==> src/rtl/dac_pkg.sv <==
// Shared constants and FSM state encoding for the DAC playback path.
// The DAC data register block imports the same constants.
package dac_pkg;

    localparam int DEPTH  = 256;
    localparam int ADDR_W = $clog2(DEPTH);
    localparam int DATA_W = 12;

    typedef enum logic [1:0] {
        IDLE  = 2'd0,
        LOAD  = 2'd1,
        DRAIN = 2'd2,
        PLAY  = 2'd3
    } state_t;

endpackage

==> src/rtl/dac_playback_ctrl_if.sv <==
// Valid/ready sample stream from the IFFT core into the playback controller.
interface dac_playback_ctrl_if;
    import dac_pkg::*;

    logic              s_valid;
    logic              s_ready;
    logic [DATA_W-1:0] s_data;
    logic              s_last;

    modport master (output s_valid, output s_data, output s_last, input s_ready);
    modport slave  (input s_valid, input s_data, input s_last, output s_ready);

endinterface

==> src/rtl/dac_playback_ctrl.sv <==
// Loads one IFFT frame into the playback buffer, validates its length against
// s_last, and only enables looped playback of a complete frame.
module dac_playback_ctrl
    import dac_pkg::*;
(
    input  logic                   clk,
    input  logic                   reset,
    input  logic                   load_req,
    input  logic                   play_en,
    dac_playback_ctrl_if.slave     stream,
    output logic                   wr_en,
    output logic [ADDR_W-1:0]      wr_addr,
    output logic [DATA_W-1:0]      wr_data,
    output logic                   data_en,
    output logic                   loaded,
    output logic                   frame_err,
    output logic [15:0]            frame_count
);

    state_t            state;
    state_t            next_state;
    logic [ADDR_W-1:0] idx;
    logic              hs;
    logic              at_end;
    logic              start_load;
    logic              load_good;
    logic              load_bad;

    always_ff @(posedge clk) begin
        if (reset) begin
            state <= IDLE;
        end else begin
            state <= next_state;
        end
    end

    always_comb begin
        hs         = stream.s_valid && stream.s_ready;
        at_end     = (idx == ADDR_W'(DEPTH - 1));
        start_load = 1'b0;
        load_good  = 1'b0;
        load_bad   = 1'b0;
        next_state = state;
        case (state)
            IDLE: begin
                if (load_req) begin
                    next_state = LOAD;
                    start_load = 1'b1;
                end else if (play_en && loaded) begin
                    next_state = PLAY;
                end
            end
            LOAD: begin
                if (hs) begin
                    if (at_end && stream.s_last) begin
                        load_good  = 1'b1;
                        next_state = play_en ? PLAY : IDLE;
                    end else if (at_end) begin
                        load_bad   = 1'b1;
                        next_state = DRAIN;
                    end else if (stream.s_last) begin
                        load_bad   = 1'b1;
                        next_state = IDLE;
                    end
                end
            end
            DRAIN: begin
                if (load_req) begin
                    next_state = LOAD;
                    start_load = 1'b1;
                end else if (hs && stream.s_last) begin
                    next_state = IDLE;
                end
            end
            PLAY: begin
                if (load_req) begin
                    next_state = LOAD;
                    start_load = 1'b1;
                end else if (!play_en) begin
                    next_state = IDLE;
                end
            end
            default: next_state = IDLE;
        endcase
    end

    // s_ready tracks next_state so it is already high in the first LOAD cycle;
    // idx may wrap after the final write but LOAD is always left at that point.
    always_ff @(posedge clk) begin
        if (reset) begin
            stream.s_ready <= 1'b0;
            wr_en          <= 1'b0;
            wr_addr        <= '0;
            wr_data        <= '0;
            data_en        <= 1'b0;
            loaded         <= 1'b0;
            frame_err      <= 1'b0;
            frame_count    <= '0;
            idx            <= '0;
        end else begin
            stream.s_ready <= (next_state == LOAD) || (next_state == DRAIN);
            data_en        <= (state == PLAY);
            wr_en          <= hs && (state == LOAD);
            if (hs && (state == LOAD)) begin
                wr_addr <= idx;
                wr_data <= stream.s_data;
                idx     <= idx + ADDR_W'(1);
            end
            if (start_load) begin
                idx       <= '0;
                loaded    <= 1'b0;
                frame_err <= 1'b0;
            end
            if (load_good) begin
                loaded      <= 1'b1;
                frame_count <= frame_count + 16'd1;
            end
            if (load_bad) begin
                frame_err <= 1'b1;
            end
        end
    end

endmodule

==> src/flat_wrapper.sv <==
// flat-port wrapper written by rule: the top's interface ports become plain ports
module dac_playback_ctrl_flat import dac_pkg::*;
  (clk, reset, load_req, play_en, wr_en, wr_addr, wr_data, data_en, loaded, frame_err, frame_count, stream_s_valid, stream_s_data, stream_s_last, stream_s_ready);
  dac_playback_ctrl_if stream_i ();
  input  logic clk;
  input  logic reset;
  input  logic load_req;
  input  logic play_en;
  output logic wr_en;
  output logic [ADDR_W-1:0] wr_addr;
  output logic [DATA_W-1:0] wr_data;
  output logic data_en;
  output logic loaded;
  output logic frame_err;
  output logic [15:0] frame_count;
  input wire logic [$bits(stream_i.s_valid)-1:0] stream_s_valid;
  input wire logic [$bits(stream_i.s_data)-1:0] stream_s_data;
  input wire logic [$bits(stream_i.s_last)-1:0] stream_s_last;
  output wire logic [$bits(stream_i.s_ready)-1:0] stream_s_ready;
  assign stream_i.s_valid = stream_s_valid;
  assign stream_i.s_data = stream_s_data;
  assign stream_i.s_last = stream_s_last;
  assign stream_s_ready = stream_i.s_ready;
  dac_playback_ctrl u_core (.clk(clk), .reset(reset), .load_req(load_req), .play_en(play_en), .stream(stream_i), .wr_en(wr_en), .wr_addr(wr_addr), .wr_data(wr_data), .data_en(data_en), .loaded(loaded), .frame_err(frame_err), .frame_count(frame_count));
endmodule
==> config.mk <==
export PLATFORM = ihp-sg13g2
export DESIGN_NAME = dac_playback_ctrl_flat
export DESIGN_NICKNAME = d
export VERILOG_FILES = /design/src/rtl/dac_pkg.sv /design/src/rtl/dac_playback_ctrl_if.sv /design/src/rtl/dac_playback_ctrl.sv /design/src/flat_wrapper.sv
export SDC_FILE = /design/constraint.sdc
export NUM_CORES = 1
export LEC_CHECK = 0
export BUFFER_PORTS_ARGS = -buffer_cell sg13g2_buf_2
export CAP_MARGIN = 30
export CORE_UTILIZATION = 30
export CTS_CLUSTER_SIZE = 8
export DETAILED_ROUTE_END_ITERATION = 10
export PLACE_DENSITY = 0.47
export SETUP_SLACK_MARGIN = 0.5
export SLEW_MARGIN = 20
export SYNTH_ARGS = -nofsm -noshare
export SYNTH_HDL_FRONTEND = slang
export SYNTH_SLANG_ARGS = --single-unit
export TNS_END_PERCENT = 100
==> constraint.sdc <==
create_clock -name clk -period 2.4 [get_ports clk]
set_clock_uncertainty 0.2 [all_clocks]
set_input_delay 0.24 -clock clk [delete_from_list [all_inputs] [get_ports clk]]
set_output_delay 0.24 -clock clk [all_outputs]
set_load 0.02 [all_outputs]
---- Yosys cells after proc, flatten, opt, wreduce, memory -nomap -nowiden ----
Cells that the tools add are included.
cells by class
  add/subtract/negate cells ............... 2
  equal/unequal tests ..................... 6
  muxes and demuxes ....................... 25
  reduce and logical (&&, ||, !) cells .... 11
operator list
  kind                                            number
  two-way mux 2 bit                               11
  adder 16 x 1 -> 16 bit (second input constant)  1
  two-way mux 1 bit                               13
  adder 8 x 1 -> 8 bit (second input constant)    1
  == test 8 bit (second input constant)           1
  case mux 2 bit (4 select lines)                 1
  == test 2 bit (second input constant)           3
  logical AND 1 bit                               5
  == test 2 x 1 -> 1 bit (second input constant)  2
  nonzero test 2 bit                              2
  OR reduction 3 bit                              1
  zero test 2 bit                                 1
  OR reduction 2 bit                              1
  logical OR 1 bit                                1
word-level totals
  register bits after elaboration ......... 51
  bits of input ports ..................... 18
  output and inout bits ................... 41
  word-level logic and storage cells ...... 54

---- Depth between registers and ports, before layout ----
Gate-level depths: netlist (run 1).
  word-level depth ........................ 7
  mapped depth ............................ 6
  depth with buffers taken out ............ 5

---- Worst setup path after synthesis (run 1) ----
OpenSTA, ideal clock, no wires.
  kind .................................... register -> register
  start point ............................. register u_core.stream.s_ready (netlist name)
  end point ............................... register u_core.idx[6]
  setup time .............................. 0.122 ns
  arrival ................................. 1.051 ns
  data required time ...................... 2.078 ns
  slack ................................... 1.027 ns
  cell stages (with the launch flop) ...... 6
  path buffers ............................ 0
  clock period less this slack ............ 1.373 ns
  cell sequence ........................... dfrbpq_1 nand2_1 nor4_1 nand4_1 xor2_1 nor2_1
between the ends
  word-level cells in the longest chain between the ends .. 2
ends and longest elaborated chain
  item                  RTL line                  RTL
  logical AND 1 bit     dac_playback_ctrl.sv:38   hs = stream.s_valid && stream.s_ready;
  logical AND 1 bit     dac_playback_ctrl.sv:104  if (hs && (state == LOAD)) begin
  to (signal assigned)  dac_playback_ctrl.sv:107  idx <= idx + ADDR_W'(1);
  to (decl)             dac_playback_ctrl.sv:22   logic [ADDR_W-1:0] idx;
Every way passes these cells.
A chain may end at the register's enable or synchronous reset.

---- Worst setup path in the final report (run 1) ----
  start point ............................. register u_core.idx[4]
  end point ............................... register u_core.frame_count[15]
between the ends
  word-level cells in the longest chain between the ends .. 5
ends and longest elaborated chain
  item                  RTL line                  RTL
  == test 8 bit         dac_playback_ctrl.sv:39   at_end = (idx == ADDR_W'(DEPTH - 1));
  logical AND 1 bit     dac_playback_ctrl.sv:55   if (at_end && stream.s_last) begin
  two-way mux 1 bit     dac_playback_ctrl.sv:55
  two-way mux 1 bit     dac_playback_ctrl.sv:54   if (hs) begin
  two-way mux 1 bit     dac_playback_ctrl.sv:44   case (state)
  to (signal assigned)  dac_playback_ctrl.sv:116  frame_count <= frame_count + 16'd1;
  to (decl)             dac_playback_ctrl.sv:17   output logic [15:0] frame_count
Every way passes these cells.

==> results of run 1 <==
-- power groups by stage --
stage | Sequential [uW] | Clock [uW] | Combinational, uW
after floorplan | 1180 | 0 | 30.6
after global placement | 1170 | 0 | 58.3
after detailed placement | 1170 | 0 | 57.7
after CTS | 1150 | 361 | 70.7
after global routing | 1150 | 398 | 79.4
final | 1160 | 341 | 71.0
-- worst max path at each step --
| stage | cells after the start | end | slack (ps) |
|---|---|---|---|
| after CTS | 6 | u_core.frame_count[14] | 750 |
| after global routing | 6 | u_core.frame_count[15] | 600 |
| final | 6 | u_core.frame_count[15] | 770 |
| after floorplan | 5 | u_core.idx[6] | 1030 |
| after global placement | 6 | u_core.frame_count[14] | 770 |
| after detailed placement | 7 | u_core.wr_data[6] | 740 |
-- registers in the layout, indices dropped and copies added (netlist names) --
name and count:
u_core.wr_data 12, u_core.stream.s_ready 1, u_core.frame_err 1, u_core.wr_en 1, u_core.loaded 1, u_core.frame_count 16, u_core.idx 8, u_core.wr_addr 8
u_core.data_en 1, u_core.state 2
-- through the flow --
| stage | util (%) | setup slack (ps) | power [uW] | hold WS [ps] |
|---|---|---|---|---|
| floorplan | - | 1030 | 1210 | 93.6 |
| global placement | 37.3 | 771 | 1230 | 86.4 |
| detailed placement | 37.3 | 745 | 1230 | 90.5 |
| CTS | 39.9 | 748 | 1590 | 106 |
| global route | 39.9 | 597 | 1630 | 108 |
| finish | 39.9 | 773 | 1570 | 103 |
-- critical path, stage by stage, from the launching register on --
cell and delay [ps]:
dfrbpq_1 240, nand4_1 230, or2_1 220, buf_1 140, nor4_2 260, nand3_1 140
a21oi_1 90
-- per-layer routing --
metal | wire length, um | track usage [%] | vias to the layer above
Metal2 | 4250 | 11.6 | 855
Metal5 | 0 | 0 | -
Metal4 | 49 | 0 | 0
Metal3 | 4090 | 8.39 | 10
Metal1 | - | - | 1103
-- cells by family (layout without fill, tap and decap cells) --
logic type,count (synthesis),count (layout),synth area share (%)
AOI/OAI and AO/OA,31,31,7.09
xor gates and xnor gates,24,24,7.96
buffers and inverters,23,108,3.57
DFF,51,51,57.1
other,1,51,0.166
and+or+nand+nor,125,125,24.1
-- cells in the final DEF (no fill, tap or decap) --
master / n
nor3_1: 7
buf_2: 59
and4_1: 1
a21oi_1: 23
dlygate4sd3_1: 13
nand2_1: 48
and3_1: 2
tiehi: 51
nor4_2: 1
a221oi_1: 3
nand2b_2: 1
o21ai_1: 1
a21o_1: 3
inv_1: 15
a22oi_1: 1
or2_1: 2
dfrbpq_1: 51
nand4_1: 8
nor2_1: 29
xor2_1: 10
buf_1: 12
or3_1: 1
nor2b_1: 4
nand2b_1: 2
nand3_1: 7
xnor2_1: 14
buf_4: 9
and2_1: 5
nor4_1: 7
-- layout make-up --
| type | count | area [um2] |
|---|---|---|
| tie | 51 | 370 |
| clock buffer | 9 | 131 |
| multi-input combinational | 180 | 1710 |
| fill | 906 | 8490 |
| inverter | 10 | 54.4 |
| sequential | 51 | 2500 |
| timing repair buffer | 84 | 835 |
| clock inverter | 5 | 27.2 |
-- repair_timing --
item / in CTS / in global routing
setup endpoints to repair: 0 / 0
endpoints found under the hold margin: 15 / 0
hold buffers: 13 / 0
==> impl_metrics.py, run 1 <==
metrics = {
    "outcome": {
        "status": "complete, no violations",
    },
    "worst_hold_path": {
        "min_delay_path_depth": 2,
        "hp-start": "u_core.wr_data[2]",
        "hold_path_end": "u_core.wr_data[2]",
        "hold_class": "register to register",
    },
    "route": {
        "drc": 0,
        "drt_wl_total_um": 8390,
        "final_antenna_net_count": 0,
        "wl_per_cell_um": 21.5,
        "drt_iter0_markers": 92,
        "vias": 1968,
        "firstDrtPassIters": 4,
        "vias_per_cell": 5.05,
    },
    "timing": {
        "slew_headroom_pct": 82.2,
        "fin_crit_sh_pct": 67.8,
        "drv_slew": 0,
        "hold_viol_final": 0,
        "drv_fanout": 0,
        "fmax_mhz": 615,
        "tightest_slew_ps": 447,
        "setup_violations": 0,
        "rsz0062_at_grt": "no",
        "fin_setup_tns_ps": 0,
        "fin_crit_ps": 1630,
    },
    "die": {
        "dieArea_mm2": 0.0243,
        "die_height_um": 156,
        "rows": 31,
        "die_w_um": 156,
        "tap_cells": 0,
        "io_pins": 59,
        "floorplan.initialDensity_pct": 31.0,
        "core_area_mm2": 0.0141,
    },
    "clock_tree": {
        "cts.htree.levels": 3,
        "cts-root-buf": "buf_4",
        "numClockSinks": 51,
        "clk_pin_slew_ps": 50,
        "cts_setup_buffers": 0,
        "ctsLongestPathBuffers": 2,
        "cts_made_buffers": 9,
        "clk_latency_ps": 240,
        "cts.repair.resized": 0,
        "cts_tree": "built",
    },
    "cells_and_area": {
        "design_area_mm2": 0.00563,
        "areaGrowthSynthToFinish_pct": 28.6,
        "fin_cells": 390,
        "drive_gt1_share_pct": 17.9,
        "num-nets-final": 405,
        "insertedDiodeCount": 0,
    },
    "yosys": {
        "synth_largest_area_cell": "dfrbpq_1",
        "synth-seq-area-share_pct": 57.1,
        "synth_most_common_cell": "dfrbpq_1",
        "synth_area_per_cell_um2": 17.2,
        "synth-warning-count": 1,
        "synth_cells": 255,
        "synth.distinct_cells": 27,
        "ys_ff_latch": 51,
        "synth.cell_area_mm2": 0.00438,
        "yosys.area.top_type_share_pct": 57.1,
        "ys_top_cells_by_area": "dfrbpq_1, nand2_1, nor2_1",
        "ys.flop_type": "dfrbpq_1",
        "synthTopCellsByCount": "dfrbpq_1, nand2_1, nor2_1",
    },
    "power": {
        "internal_power_uw": 1330,
        "switchingPower_uw": 240,
        "power_frac_comb_pct": 4.5,
        "clockPowerShare_pct": 21.8,
        "p_leak_uw": 0.549,
        "seqPwrFrac_pct": 73.7,
        "sw_frac_of_total_pct": 15.3,
        "p_per_area_mw_per_mm2": 279,
        "peakVddDrop_uv": 2810,
    },
    "worst_setup_path": {
        "reg2reg_to": "u_core.frame_count[15]",
        "startpoint_type": "register",
        "ff2ff_path_depth": 6,
        "reg2reg_slack_ps": 770,
        "cp.required_ps": 2320,
        "path_max_fanout": 5,
        "path_class": "register to register",
        "regToRegStartpoint": "u_core.idx[4]",
        "cp-startpoint": "u_core.idx[4]",
        "crit_path_end_kind": "register",
        "cp.arrival_ps": 1540,
    },
    "placement": {
        "hpwlAfterDp_um": 6340,
        "dp.cells": 363,
        "port_buffers": 58,
        "post_dp_cell_area_mm2": 0.00526,
        "gp_congestion": 0.476,
    },
    "global_route": {
        "antenna_found_initial": 0,
        "grt_pass1_wl_um": 13300,
        "overflow": 0,
        "grtUsageTotal_pct": 4.91,
        "grt_max_degree": 9,
        "first_global_vias": 2087,
    },
    "run": {
        "cap_viol_max_count": 0,
    },
}
Power figures use the tool's default switching activity.
==> run 2, diff against run 1 <==
==> constraint.sdc (replaced) <==
create_clock -name clk -period 1.5 [get_ports clk]
set_clock_uncertainty 0.2 [all_clocks]
set_input_delay 0.15 -clock clk [delete_from_list [all_inputs] [get_ports clk]]
set_output_delay 0.15 -clock clk [all_outputs]
set_load 0.02 [all_outputs]
==> impl_metrics.py, run 2 (synthesized netlist as in run 1, its figures left out) <==
metrics = {
    "power": {
        "p_leak_uw": 0.503,
        "peakVddDrop_uv": 8110,
        "switchingPower_uw": 398,
        "clockPowerShare_pct": 21.6,
        "internal_power_uw": 2150,
        "power_frac_comb_pct": 5.7,
        "p_total_uw": 2550,
        "p_per_area_mw_per_mm2": 387,
        "sw_frac_of_total_pct": 15.6,
        "seqPwrFrac_pct": 72.7,
    },
    "timing": {
        "fin_crit_ps": 1330,
        "fin_setup_tns_ps": 0,
        "hold_viol_final": 0,
        "rsz0062_at_grt": "yes",
        "slew_headroom_pct": 90.0,
        "whs_ps": 32.7,
        "fmax_mhz": 753,
        "drv_fanout": 0,
        "fin_crit_sh_pct": 88.5,
        "tightest_slew_ps": 251,
        "drv_slew": 0,
        "setup_violations": 0,
        "worst_slack_ps": 173,
    },
    "placement": {
        "place_ws_ps": 24.6,
        "gp_congestion": 0.496,
        "port_buffers": 58,
        "hpwlAfterDp_um": 6540,
    },
    "worst_setup_path": {
        "cp.arrival_ps": 1250,
        "path_depth": 6,
        "cp.required_ps": 1420,
        "path_class": "register to register",
        "path_cells": "and4_1 -> nand4_1 -> nor4_2 -> buf_2 -> a21o_1 -> a21oi_1",
        "crit_path_end_kind": "register",
        "path_max_fanout": 5,
        "startpoint_type": "register",
        "critical_path.top_delay_family": "simple AND/OR/NAND/NOR gates",
        "critPathBufInv": 1,
        "ff2ff_path_depth": 6,
        "cp_slowest_cell": "dfrbpq_2",
        "slowest_delay_ps": 200,
    },
    "die": {
        "core_area_mm2": 0.0141,
        "die_w_um": 156,
        "rows": 31,
        "dieArea_mm2": 0.0243,
        "floorplan.initialDensity_pct": 31.0,
        "die_height_um": 156,
        "tap_cells": 0,
        "io_pins": 59,
    },
    "route": {
        "final_antenna_net_count": 0,
        "wl_per_cell_um": 21.3,
        "drt_iter0_markers": 124,
        "firstDrtPassIters": 4,
        "drt_wl_total_um": 9240,
        "vias": 2123,
        "vias_per_cell": 4.88,
        "drc": 0,
    },
    "clock_tree": {
        "cts-root-buf": "buf_4",
        "ctsLongestPathBuffers": 2,
        "cts_tree": "built",
        "cts_made_buffers": 9,
        "clk_latency_ps": 240,
        "clk_pin_slew_ps": 50,
        "numClockSinks": 51,
        "cts.htree.levels": 3,
    },
    "cells_and_area": {
        "reg_top3": "u_core.frame_count (16), u_core.wr_data (12)",
        "areaGrowthSynthToFinish_pct": 50.6,
        "num-nets-final": 449,
        "insertedDiodeCount": 0,
        "top_register": "u_core.frame_count",
        "num-fill-cells": 861,
        "drive_gt1_share_pct": 43.0,
        "largest_reg_flops": 16,
        "layout_common_cells": "buf_2, tiehi, nand2_2",
        "layout_commonest_cell": "buf_2",
    },
    "global_route": {
        "antenna_found_initial": 0,
        "overflow": 0,
        "grtUsageTotal_pct": 5.38,
        "first_global_vias": 2354,
        "grt_pass1_wl_um": 14800,
        "grt_max_degree": 9,
    },
    "worst_hold_path": {
        "hold_class": "primary input to register",
        "min_delay_path_depth": 3,
    },
    "run": {
        "cap_viol_max_count": 0,
    },
    "outcome": {
        "status": "complete, no violations",
    },
}
[run 2: area by class of cell]
type | instances | area [um2] | area share (%)
flip-flops and latches | 51 | 2530 | 38.4
multi-input cells | 180 | 2060 | 31.2
clock inverters | 5 | 27.2 | 0.413
repair buffers | 128 | 1410 | 21.4
clock buffers | 10 | 138 | 2.09
tie cells | 51 | 370 | 5.62
inverters | 10 | 54.4 | 0.826
[run 2: power groups by stage]
stage	sequential (uW)	clock, uW	combinational (uW)
4_1_cts	1850	589	135
3_5_place_dp	1880	0	96.7
6_report	1850	552	145
2_1_floorplan	1880	0	59.6
3_3_place_gp	1880	0	97.1
5_1_grt	1850	648	160
[run 2: final timing paths]
check / startpoint / end / slack, ps
worst max register to register: u_core.frame_count[5] / u_core.frame_count[15] / 170
worst min register to register: u_core.wr_addr[0] / u_core.wr_addr[0] / 100
worst min-delay path: load_req / u_core.idx[3] / 30
worst max-delay path: u_core.frame_count[5] / u_core.frame_count[15] / 170
[run 2: worst reg2reg max path, stage delays in order (launching register included)]
cell	delay, ps
dfrbpq_2	200
and4_1	180
nand4_1	120
nor4_2	200
buf_2	140
a21o_1	110
a21oi_1	60
[run 2: per-stage QoR]
step	instances	util [%]	cell area [um2]
floorplan	305	-	4950
global placement	373	38.7	5460
detailed placement	373	38.7	5460
CTS	429	45.1	6360
global route	435	46.7	6590
finish	435	46.7	6590
[run 2: layer usage]
layer / vias up / track usage, % / part of all wire (%) / routed length [um]
Metal1: 1191 / - / - / -
Metal2: 918 / 13.1 / 55 / 5060
Metal3: 14 / 8.89 / 45 / 4160
Metal4: 0 / 0 / 0.25 / 23
Metal5: - / 0 / 0 / 0
[run 2: what timing repair did]
action | 4_1_cts | 5_1_grt
setup buffers | 26 | 6
pin swaps | 46 | 21
hold buffers | 15 | 0
resized for setup | 56 | 34
endpoints found under the hold margin | 13 | 0
endpoints found under the setup margin | 51 | 58
